<file path="src/rtl/if_stage_pkg.sv">
// rtl/if_stage_pkg.sv - shared constants and next-PC select encodings for the fetch stage
package if_stage_pkg;

  localparam logic [31:0] RESET_PC  = 32'h0000_0000;
  localparam logic [31:0] NOP_INSTR = 32'h0000_0000;

  typedef enum logic [1:0] {
    PCSRC_PC4    = 2'b00,
    PCSRC_BRANCH = 2'b01,
    PCSRC_J      = 2'b10,
    PCSRC_JR     = 2'b11
  } pc_src_e;

endpackage

</file>
<file path="src/rtl/if_id_reg.sv">
// rtl/if_id_reg.sv - IF/ID pipeline register with load, hold and bubble controls
module if_id_reg
  import if_stage_pkg::*;
(
  input  logic        clk,
  input  logic        reset,
  input  logic        load_i,
  input  logic        bubble_i,
  input  logic [31:0] instr_i,
  input  logic [31:0] pc_plus4_i,
  output logic [31:0] instr_o,
  output logic [31:0] pc_plus4_o,
  output logic        valid_o
);

  logic [31:0] instr_q, instr_d;
  logic [31:0] pc_plus4_q, pc_plus4_d;
  logic        valid_q, valid_d;

  // Bubble (or reset) beats load; with neither asserted the slot holds.
  always_comb begin
    instr_d    = instr_q;
    pc_plus4_d = pc_plus4_q;
    valid_d    = valid_q;
    if (reset || bubble_i) begin
      instr_d    = NOP_INSTR;
      pc_plus4_d = 32'h0000_0000;
      valid_d    = 1'b0;
    end else if (load_i) begin
      instr_d    = instr_i;
      pc_plus4_d = pc_plus4_i;
      valid_d    = 1'b1;
    end
  end

  // Slot register update.
  always_ff @(posedge clk) begin
    instr_q    <= instr_d;
    pc_plus4_q <= pc_plus4_d;
    valid_q    <= valid_d;
  end

  assign instr_o    = instr_q;
  assign pc_plus4_o = pc_plus4_q;
  assign valid_o    = valid_q;

endmodule

</file>
<file path="src/rtl/if_stage.sv">
// rtl/if_stage.sv - instruction fetch stage: PC register, next-PC mux, IF/ID slot (option: BRANCH_DELAY_SLOT_EN)
module if_stage
  import if_stage_pkg::*;
(
  input  logic        clk,
  input  logic        reset,
  input  logic [1:0]  PC_src,
  input  logic [31:0] EX_branch_target,
  input  logic [31:0] ID_rs_data,
  input  logic        stall,
  output logic [31:0] IM_addr,
  input  logic [31:0] IM_data,
  output logic [31:0] IF_PC,
  output logic [31:0] ID_instruction,
  output logic [31:0] ID_PC_plus4,
  output logic        ID_valid,
  output logic        ID_EX_flush
);

  logic [31:0] pc_q, pc_d;
  logic [31:0] pc_plus4;
  logic [31:0] j_target;
  logic        slot_load;
  logic        slot_bubble;

  assign pc_plus4 = pc_q + 32'd4;
  assign j_target = {ID_PC_plus4[31:28], ID_instruction[25:0], 2'b00};

  // Next-PC select and IF/ID control; priority reset > branch > stall > j/jr > PC+4.
  always_comb begin
    pc_d        = pc_q;
    slot_load   = 1'b0;
    slot_bubble = 1'b0;
    ID_EX_flush = 1'b0;
    if (reset) begin
      pc_d        = RESET_PC;
      slot_bubble = 1'b1;
    end else if (PC_src == PCSRC_BRANCH) begin
      pc_d        = EX_branch_target;
      slot_bubble = 1'b1;
`ifdef BRANCH_DELAY_SLOT_EN
      ID_EX_flush = 1'b0;
`else
      ID_EX_flush = 1'b1;
`endif
    end else if (stall) begin
      pc_d = pc_q;
    end else if (PC_src == PCSRC_J || PC_src == PCSRC_JR) begin
      pc_d = (PC_src == PCSRC_J) ? j_target : ID_rs_data;
`ifdef BRANCH_DELAY_SLOT_EN
      slot_load   = 1'b1;
`else
      slot_bubble = 1'b1;
`endif
    end else begin
      pc_d      = pc_plus4;
      slot_load = 1'b1;
    end
  end

  // Fetch PC register.
  always_ff @(posedge clk) begin
    pc_q <= pc_d;
  end

  if_id_reg u_if_id_reg (
    .clk        (clk),
    .reset      (reset),
    .load_i     (slot_load),
    .bubble_i   (slot_bubble),
    .instr_i    (IM_data),
    .pc_plus4_i (pc_plus4),
    .instr_o    (ID_instruction),
    .pc_plus4_o (ID_PC_plus4),
    .valid_o    (ID_valid)
  );

  assign IF_PC   = pc_q;
  assign IM_addr = pc_q;

endmodule

</file>
<file path="config.mk">
export PLATFORM = ihp-sg13g2
export DESIGN_NAME = if_stage
export DESIGN_NICKNAME = d
export VERILOG_FILES = /design/src/rtl/if_stage_pkg.sv /design/src/rtl/if_id_reg.sv /design/src/rtl/if_stage.sv
export SDC_FILE = /design/constraint.sdc
export NUM_CORES = 1
export LEC_CHECK = 0
export BUFFER_PORTS_ARGS = -buffer_cell sg13g2_buf_2
export CAP_MARGIN = 5
export CORE_ASPECT_RATIO = 0.75
export CORE_MARGIN = 24
export CORE_UTILIZATION = 42
export DETAILED_ROUTE_END_ITERATION = 10
export GPL_TIMING_DRIVEN = 0
export PLACE_DENSITY = 0.68
export RECOVER_POWER = 25
export SYNTH_ARGS = -nofsm -noshare
export SYNTH_HDL_FRONTEND = slang
export SYNTH_SLANG_ARGS = --single-unit
</file>
<file path="constraint.sdc">
create_clock -name clk -period 1.6 [get_ports clk]
set_input_delay 0.16 -clock clk [delete_from_list [all_inputs] [get_ports clk]]
set_output_delay 0.16 -clock clk [all_outputs]
set_load 0.01 [all_outputs]
</file>
==> metrics.md, run 1 <==
| Metric | Value |
|---|---|
| Global route overflow | 0 |
| Final setup violation count | 0 |
| Synth top area cells | dfrbpq_1 45%, a22oi_1 7.0%, o21ai_1 4.5% |
| Syn Area/Cell | 15.6 sq um |
| DP HPWL | 30000 microns |
| Slew Limit Fails | 0 |
| Maximum net fanout on the critical path | 8 |
| Metal4 wire length | 1700 microns |
| DR iter-0 viols | 336 |
| Chip width | 232 microns |
| Mapped Cells | 683 |
| Required @ worst endpoint | 1.79 ns |
| Startpoint class of the critical path | input pin |
| Gpl congestion | 0.596 |
| Critical path arrival | 1.69 ns |
| Layout fillers | 1397 |
| Tightest Pin Transition | 0.366 ns |
| Fmax | 0.663 GHz |
| Tapcells | 0 |
| First-pass DRT Iterations | 5 |
| Die Ht | 186 microns |
| DR WL Metal3 | 19300 microns |
| Antenna violations before repair | 0 |
| Top-count cell post-synth | dfrbpq_1 |
| DR WL/cell | 33.4 microns |
| TritonCTS buffer count | 17 |
| Peak supply drop | 8410 uV |
| Sequential area share after synthesis | 0.445 |
| Power Density | 445 mW/mm^2 |
| CP Class | input pin to flop |
| Max Buffers Root-to-Sink | 2 |
| # IOs | 231 |
| Final Hold Fails | 0 |
| Top cell type's share of synthesized area | 0.445 |
| Global Route Usage Sum | 0.109 |
| Share of cells above drive strength 1 | 0.229 |
| Final period utilization | 0.943 |
| Core area | 0.0243 sq mm |
| Hold WC Path Type | input pin to flop |
| Via density | 5.65 |
| CTS root buffer | buf_8 |
| CTS tree | built |
| Synthesized flop and latch total | 97 |
| Failing checks | fanout limit |
| Initial Util | 0.439 |
| Synth Warn # | 1 |
| # nets final | 1179 |
| First-pass GRT wire length | 50500 microns |
| Synthesis-to-layout area growth | 36.6% |
| Top cells by count, synth | 97 x dfrbpq_1, 69 x a22oi_1, 63 x nand2_1 |
| Yosys cell types | 35 |
| RSZ-0062 raised after global routing | false |
| CTS HTree Levels | 4 |
| Max-fanout violation count | 1 |
| Ant diodes | 0 |
| Routed Antenna Nets | 0 |
| Max_cap viols | 0 |
| Commonest register cell after synthesis | dfrbpq_1 |
| Clock slew at reported path FFs | 0.03 ns |
| Cell accounting for the most synthesized area | dfrbpq_1 |
| Status | finished, violations left |
| Min Tclk post-route | 1.51 ns |
| Worst setup EP type | flop |
| Largest net degree at the start of global routing | 17 |
| Worst Clk Skew | 0.00571 ns |
| Routed WL | 36500 microns |
| Hold Slack | 0.0439 ns |
| Slew headroom | 0.854 |
| Worst skew pair latency | 0.30 ns |
| Setup TNS | 0 ns |
| Port Buffers | 226 |
| # rows | 35 |
| DRC viols | 0 |
| Wl on Metal2 | 15500 microns |
| CTS sink count | 97 |
| Die area | 0.0432 sq mm |
| Number of vias in the routed layout | 6164 |
| Max layer used | Metal4 |
| Leak pwr | 686 nW |
| Vias in the first global route | 6294 |
| Synthesized area | 0.0107 sq mm |
final cells by class:
class                           instances  area (sq um)  share of cell area
Clock buffer                           17           749              0.0514
Buffer                                 95          1090              0.0745
Clock inverter                         15          81.6             0.00560
Multi-Input combinational cell        429          4510               0.309
Tie cell                               97           704              0.0483
Inverter                               61           332              0.0228
Sequential cell                        97          4750               0.326
Timing Repair Buffer                  280          2370               0.162
final timing paths:
kind	from	endpoint	slack, ns	cells after the start
setup / recovery	PC_src[1]	IF_PC[0]	0.09	10
hold / removal	EX_branch_target[19]	IF_PC[19]	0.04	3
setup reg to reg	IF_PC[19]	IF_PC[28]	0.09	9
hold reg to reg	u_if_id_reg.pc_plus4_o[14]	u_if_id_reg.pc_plus4_o[14]	0.28	2
cells in the final DEF, fill, tap and decap left out, types with 11 or more instances in the layout:
cell type  count
buf_16        20
mux2_1        20
a21oi_1       33
xor2_1        11
buf_2        202
o21ai_1       53
a21o_1        19
nand4_1       14
nand2_1       62
buf_1        153
nor2_1        25
tiehi         97
nand2b_1      16
inv_1         76
and2_1        16
a221oi_1      14
buf_8         12
dfrbpq_1      97
xnor2_1       12
nand3_1       19
a22oi_1       69
flip-flops by register name (all words and copies together) (netlist names):
register	count
u_if_id_reg.instr_o	32
u_if_id_reg.pc_plus4_o	32
u_if_id_reg.valid_o	1
IF_PC	32
power by group:
part | internal (mW) | switching (mW)
registers | 3.38 | 0.0643
clock network | 1.53 | 0.805
logic | 0.324 | 0.394
per-layer routing:
metal,global-route usage,vias up
Metal3,0.209,226
Metal4,0.00155,0
Metal1,-,3121
Metal5,0,-
Metal2,0.228,2817
critical path, stage by stage:
cell     delay (ns)
buf_1          0.09
buf_2          0.11
buf_1          0.16
buf_2          0.15
buf_1          0.21
buf_1          0.19
buf_1          0.25
a21oi_1        0.21
a22oi_1        0.12
inv_1          0.04
timing repair:
action,4_1_cts,5_1_grt
endpoints found under the setup margin,14,63
setup buffers,5,6
pin swaps,2,5
resized for setup,0,11
hold buffers,0,0
metrics by stage:
stage	instance area, sq um	utilization	setup WS, ns	power [mW]	std cells
6_report	14600	0.600	0.0910	6.49	1091
2_1_floorplan	11400	-	0.345	3.83	779
4_1_cts	14600	0.601	0.00492	6.51	1085
3_5_place_dp	13700	0.565	-0.307	4.18	1048
3_3_place_gp	13400	0.552	0.0450	4.15	1005
5_1_grt	14600	0.600	0.00363	6.68	1091
cell families (layout without fill, tap and decap cells):
family / Yosys count / in the layout / synth area share
simple gates: 197 / 197 / 0.167
compound gates: 188 / 188 / 0.185
buf+inv: 156 / 468 / 0.133
flops: 97 / 97 / 0.445
xor+xnor: 23 / 23 / 0.0313
mux: 21 / 21 / 0.0376
other cells: 1 / 97 / 0.000680
No activity file was read; power rests on OpenSTA's default activity.
==> run 2, diff against run 1 <==
RECOVER_POWER = 100   (was 25)
==> run 2 against run 1 <==
  * The run still ends with fanout limit unresolved
  * Wire length is essentially flat
  * Setup slack lost 0.048 ns
  * Highest routed layer is now Metal5
  * Combinational power shrank 3.2%
  * Power shrank 0.38%
  * Global-route usage is the same
  * Non-clock buffer count is the same
  * Hold slack lost 0.0018 ns
  * Critical path type unchanged
  * Clock skew is essentially flat
  * Sequential cell count is the same
  * Sequential power is essentially flat
  * Critical endpoint is now u_if_id_reg.pc_plus4_o[10]
  * Sequential share of layout area grew 0.36 points
==> metrics.md, run 2 (synthesis gave the netlist of run 1 again) <==
| Metric | Value |
|---|---|
| Status | finished, violations left |
| Failing checks | fanout limit |
| Critical-path top delay cell | buf_1 |
| Maximum net fanout on the critical path | 8 (unchanged) |
| Power Density | 448 mW/mm^2 (+0.71%) |
| Peak supply drop | 11800 uV (+40%) |
| Final Hold Fails | 0 (unchanged) |
| Pint | 5.21 mW (-0.44%) |
| Metal4 wire length | 1130 microns (-33%) |
| Worst skew pair latency | 0.30 ns (about the same) |
| Comb pwr share | 0.107 (-0.004) |
| Clk pwr share | 0.360 (about the same) |
| DRC viols | 0 (unchanged) |
| Routed Antenna Nets | 0 (unchanged) |
| Clock slew at reported path FFs | 0.03 ns (about the same) |
| Routed WL | 36400 microns (about the same) |
| CTS sink count | 97 (unchanged) |
| CP Class | input pin to flop |
| Final setup violation count | 0 (unchanged) |
| Register area | 0.00475 sq mm (unchanged) |
| Worst setup EP type | flop |
| Die Ht | 186 microns (unchanged) |
| # nets final | 1179 (unchanged) |
| Global route overflow | 0 (unchanged) |
| RSZ-0062 raised after global routing | false |
| Port Buffers | 226 (unchanged) |
| Setup TNS | 0 ns (unchanged) |
| Min Tclk post-route | 1.56 ns (+0.0483 ns) |
| Slew Limit Fails | 0 (unchanged) |
| Ant diodes | 0 (unchanged) |
| Fmax | 0.642 GHz (-3.1%) |
| Sw Share | 0.195 (+0.000493) |
| Most common cell after layout, fill and taps aside | buf_1 |
| Worst Clk Skew | 0.00559 ns (-0.000119 ns) |
| Area of the multi-input gates | 0.00451 sq mm (unchanged) |
| DR WL/cell | 33.4 microns (about the same) |
| Design Power | 6.47 mW (-0.38%) |
| Chip width | 232 microns (unchanged) |
| Leading cell types in the layout, fill and taps excluded | 235 x buf_1, 120 x buf_2, 97 x dfrbpq_1, 97 x tiehi, 76 x inv_1 |
| CTS root buffer | buf_8 |
| Vias in the first global route | 6294 (unchanged) |
| Core area | 0.0243 sq mm (unchanged) |
| DR WL Metal3 | 19300 microns (about the same) |
| Initial Util | 0.439 (unchanged) |
| DR iter-0 viols | 346 (+3.0%) |
| Critical path arrival | 1.74 ns (+0.05 ns) |
| Max Buffers Root-to-Sink | 2 (unchanged) |
| Largest net degree at the start of global routing | 17 (unchanged) |
| Hold WC Path Type | input pin to flop |
| Required @ worst endpoint | 1.78 ns (about the same) |
| Global Route Usage Sum | 0.109 (unchanged) |
| Gpl congestion | 0.596 (unchanged) |
| Max-fanout violation count | 1 (unchanged) |
| Switching Power | 1.26 mW (-0.12%) |
| Synthesis-to-layout area growth | 35.1% |
| Buffers & Inverters on Critical Path | 8 (unchanged) |
| CTS HTree Levels | 4 (unchanged) |
| Layout fillers | 1448 (+3.7%) |
| Reg-to-reg startpoint | IF_PC[19] |
| Via density | 5.63 (-0.29%) |
| Slew headroom | 0.852 (-0.00193) |
| CP delay by family, top | buffers and inverters |
| Die area | 0.0432 sq mm (unchanged) |
| Setup crit start | PC_src[0] |
| Max stage delay on crit path | 0.21 ns (-0.04 ns) |
| Max_cap viols | 0 (unchanged) |
| # IOs | 231 (unchanged) |
| Tapcells | 0 (unchanged) |
| CTS tree | built |
| # rows | 35 (unchanged) |
| Number of vias in the routed layout | 6146 (-0.29%) |
| Antenna violations before repair | 0 (unchanged) |
| First-pass DRT Iterations | 4 (-1) |
| Final period utilization | 0.973 (+0.0302) |
| Wl on Metal2 | 15900 microns (+3.0%) |
| TritonCTS buffer count | 17 (unchanged) |
| Critical hold path startpoint | EX_branch_target[19] |
| Tightest Pin Transition | 0.371 ns (+0.00485 ns) |
| First-pass GRT wire length | 50500 microns (unchanged) |
| Leak pwr | 682 nW (-0.65%) |
| Startpoint class of the critical path | input pin |
| DP HPWL | 30000 microns (unchanged) |
| Share of cells above drive strength 1 | 0.154 (-0.0752) |
| CP cell instances | buf_1, buf_1, nand2b_1, buf_1, nand2_2, nor2_1, buf_1, buf_1, buf_1, buf_1, a22oi_1, inv_1 |
| Cell mode on critical path | buf_1 |
| Hold Buf Count CTS | 0 (unchanged) |
| Sequential share of power | 0.532 (+0.002) |
-- run 2: worst reg2reg max path, delay by kind of cell (launching register included) --
kind                   cells  stage delay (ns)
buffers and inverters      4             0.44
AND/OR/NAND/NOR            3             0.43
flip-flops                 1             0.23
AO/OA/AOI/OAI              1             0.15
multiplexers               1             0.13
-- run 2: layout make-up --
class	instances	area share
tie	97	0.0488
clock buffer	17	0.0519
inverter	61	0.0230
clock inverter	15	0.00566
multi-input combinational	429	0.313
timing repair buffer	280	0.155
buffer	95	0.0737
sequential	97	0.329
-- run 2: power by group through the flow --
stage	clock network [mW]	registers [mW]	logic [mW]
after global placement	0	3.47	0.674
after detailed placement	0	3.47	0.707
final	2.33	3.44	0.694
after global routing	2.46	3.45	0.750
after CTS	2.36	3.44	0.710
after floorplan	0	3.47	0.365
-- run 2: worst paths after layout --
kind	cells after the start	slack (ns)	end
worst min register to register	2	0.28	u_if_id_reg.pc_plus4_o[12]
worst max register to register	9	0.09	IF_PC[28]
worst max-delay path	12	0.04	u_if_id_reg.pc_plus4_o[10]
worst min-delay path	3	0.04	IF_PC[19]
-- run 2: timing repair --
action	in CTS	in global routing
pin swaps	2	5
endpoints found under the setup margin	14	63
setup buffers	5	6
gates resized for setup	0	11
-- run 2: stage by stage --
stage               setup slack, ns   util  instance area [sq um]  hold WS [ns]  cells
floorplan                     0.345      -                  11400         0.274    779
global placement             0.0450  0.552                  13400         0.272   1005
detailed placement           -0.307  0.565                  13700         0.275   1048
CTS                         0.00492  0.601                  14600        0.0239   1085
global route                0.00401  0.593                  14400        0.0128   1091
finish                       0.0427  0.593                  14400        0.0421   1091
-- run 2: layer usage --
layer	vias up	part of all wire	global-route usage
Metal3	177	0.53	0.209
Metal5	-	0.0024	0
Metal2	2835	0.44	0.228
Metal4	8	0.031	0.00155
Metal1	3126	-	-
==> run 3, diff against run 2 <==
CORE_MARGIN = 17   (was 24)
==> run 3 against run 2 <==
  * Die area shrank 13%
  * Largest cell class unchanged
  * Count of clock-buffer cells in the layout unchanged
  * The run still ends with fanout limit unresolved
  * Register-to-register slack lost 0.08 ns
  * Wire length shrank 5.6%
  * Fmax fell by 2.2%
==> metrics.md, run 3 (synthesis gave the netlist of run 1 again) <==
| Metric | Value |
|---|---|
| Min Tclk post-route | 1.59 ns (+0.0349 ns) |
| # nets final | 1176 (-0.25%) |
| Final period utilization | 0.995 (+0.0218) |
| Metal4 wire length | 1670 microns (+47%) |
| CP delay by family, top | simple AND/OR/NAND/NOR gates |
| Max_cap viols | 0 (unchanged) |
| Slew headroom | 0.857 (+0.00475) |
| Sequential share of power | 0.535 (+0.003) |
| Fmax | 0.628 GHz (-2.2%) |
| Required @ worst endpoint | 1.78 ns (about the same) |
| Design Power | 6.44 mW (-0.40%) |
| Die Ht | 172 microns (-7.5%) |
| Pint | 5.21 mW (about the same) |
| CTS sink count | 97 (unchanged) |
| First-pass GRT wire length | 49000 microns (-2.9%) |
| CP cell instances | nand3_1, nor3_2, nand4_1, xnor2_1, a21o_1 |
| First-pass DRT Iterations | 5 (+1) |
| Post-Place Cell Area | 0.0137 sq mm (unchanged) |
| Routed WL | 34400 microns (-5.6%) |
| CP Class | flop to flop |
| Share of cells above drive strength 1 | 0.151 (-0.00325) |
| # IOs | 231 (unchanged) |
| DR iter-0 viols | 461 (+33%) |
| Largest net degree at the start of global routing | 17 (unchanged) |
| Via density | 5.73 (+1.6%) |
| Power Density | 447 mW/mm^2 (-0.31%) |
| Clk pwr share | 0.358 (-0.002) |
| Buffers & Inverters on Critical Path | 0 (-8) |
| Worst skew pair latency | 0.30 ns (about the same) |
| DRC viols | 0 (unchanged) |
| Max-fanout violation count | 1 (unchanged) |
| Comb pwr share | 0.107 (about the same) |
| Number of vias in the routed layout | 6230 (+1.4%) |
| Hold WC Path Type | input pin to flop |
| Max Buffers Root-to-Sink | 2 (unchanged) |
| Startpoint class of the critical path | flop |
| Routed Antenna Nets | 0 (unchanged) |
| Peak supply drop | 20100 uV (+70%) |
| Max stage delay on crit path | 0.30 ns (+0.09 ns) |
| Critical-path top delay cell | nor3_2 |
| Slew Limit Fails | 0 (unchanged) |
| Die area | 0.0375 sq mm (-13%) |
| Ant diodes | 0 (unchanged) |
| Global route overflow | 0 (unchanged) |
| DP HPWL | 28200 microns (-6.0%) |
| Tightest Pin Transition | 0.359 ns (-0.0119 ns) |
| Final cell area excluding filler cells | 0.0144 sq mm (about the same) |
| Layout fillers | 1484 (+2.5%) |
| Switching Power | 1.23 mW (-2.1%) |
| Vias in the first global route | 6382 (+1.4%) |
| Failing checks | fanout limit |
| Setup TNS | 0 ns (unchanged) |
| CTS tree | built |
| Chip width | 218 microns (-6.0%) |
| Worst Clk Skew | 0.00472 ns (-0.000869 ns) |
| Sw Share | 0.192 (-0.00338) |
| Clock slew at reported path FFs | 0.03 ns (about the same) |
| Gpl congestion | 0.599 (+0.50%) |
| Final Core Density | 0.578 (-0.0155) |
| DR WL/cell | 31.6 microns (-5.4%) |
| Core area | 0.0250 sq mm (+2.6%) |
| Leak pwr | 726 nW (+6.5%) |
| Global Route Usage Sum | 0.121 (+0.0114) |
| TritonCTS buffer count | 17 (unchanged) |
| Port Buffers | 226 (unchanged) |
| # rows | 36 (+2.9%) |
| Antenna violations before repair | 0 (unchanged) |
| Status | finished, violations left |
| Critical path arrival | 1.78 ns (+0.04 ns) |
| Most common cell after layout, fill and taps aside | buf_1 |
| Worst setup EP type | flop |
| Maximum net fanout on the critical path | 8 (unchanged) |
| Final setup violation count | 0 (unchanged) |
| Leading cell types in the layout, fill and taps excluded | 235 x buf_1, 117 x buf_2, 97 x dfrbpq_1, 97 x tiehi, 76 x inv_1 |
| Wl on Metal2 | 14400 microns (-9.5%) |
| CTS root buffer | buf_8 |
| Synthesis-to-layout area growth | 35.0% (about the same) |
| Tapcells | 0 (unchanged) |
| Final Hold Fails | 0 (unchanged) |
| DR WL Metal3 | 18200 microns (-5.7%) |
| CTS HTree Levels | 4 (unchanged) |
| Initial Util | 0.428 (-0.0111) |
-- run 3: changes by cell type in the layout (fill, tap and decap cells not counted), sizes merged --
cell	change
buf	-3
-- run 3: power groups by stage --
stage                     combinational [mW]  sequential (mW)  clock, mW
final                                  0.688             3.44       2.31
after global routing                   0.742             3.45       2.42
after CTS                              0.703             3.44       2.33
after detailed placement               0.699             3.48          0
after global placement                 0.665             3.47          0
after floorplan                        0.365             3.47          0
-- run 3: final cells by class --
class / count / area [sq um] / share of cell area
Sequential cell: 97 / 4750 / 0.330
Multi-Input combinational cell: 429 / 4510 / 0.313
Timing Repair Buffer: 277 / 2220 / 0.154
Buffer: 95 / 1070 / 0.0743
Clock buffer: 17 / 749 / 0.0520
Tie cell: 97 / 704 / 0.0488
Inverter: 61 / 332 / 0.0230
Clock inverter: 15 / 81.6 / 0.00566
-- run 3: worst min-delay path: cells and delay by family --
| kind | cells | cell delay, ns |
|---|---|---|
| AO/OA/AOI/OAI | 1 | 0.07 |
| buffers and inverters | 2 | 0.09 |
-- run 3: metrics by stage --
stage | instances | setup WS [ns] | hold slack [ns]
after floorplan | 779 | 0.345 | 0.274
after global placement | 1005 | 0.0696 | 0.273
after detailed placement | 1048 | -0.348 | 0.276
after CTS | 1083 | 0.00263 | 0.0144
after global routing | 1088 | -0.0155 | 0.0197
final | 1088 | 0.00786 | 0.0483
-- run 3: what timing repair did --
action                     CTS  global route
pin swaps                    2             3
gates resized for setup      1             8
gates cloned                 0             0
hold buffers                 0             0
setup endpoints to repair   14            54
setup buffers                3             5
-- run 3: per-layer routing --
layer,up-vias,share of wire,GRT usage
Metal5,-,0.0034,0.000276
Metal4,15,0.048,0.00256
Metal3,235,0.53,0.229
Metal2,2859,0.42,0.254
Metal1,3121,-,-
-- run 3: final timing paths --
path                                                 from                         end  slack [ns]  cells past startpoint
worst min-delay path                          IM_data[31]     u_if_id_reg.instr_o[31]        0.05                      3
worst max register to register                  IF_PC[11]  u_if_id_reg.pc_plus4_o[22]       0.008                      5
worst min register to register  u_if_id_reg.pc_plus4_o[8]   u_if_id_reg.pc_plus4_o[8]        0.28                      2
worst max-delay path                            IF_PC[11]  u_if_id_reg.pc_plus4_o[22]       0.008                      5
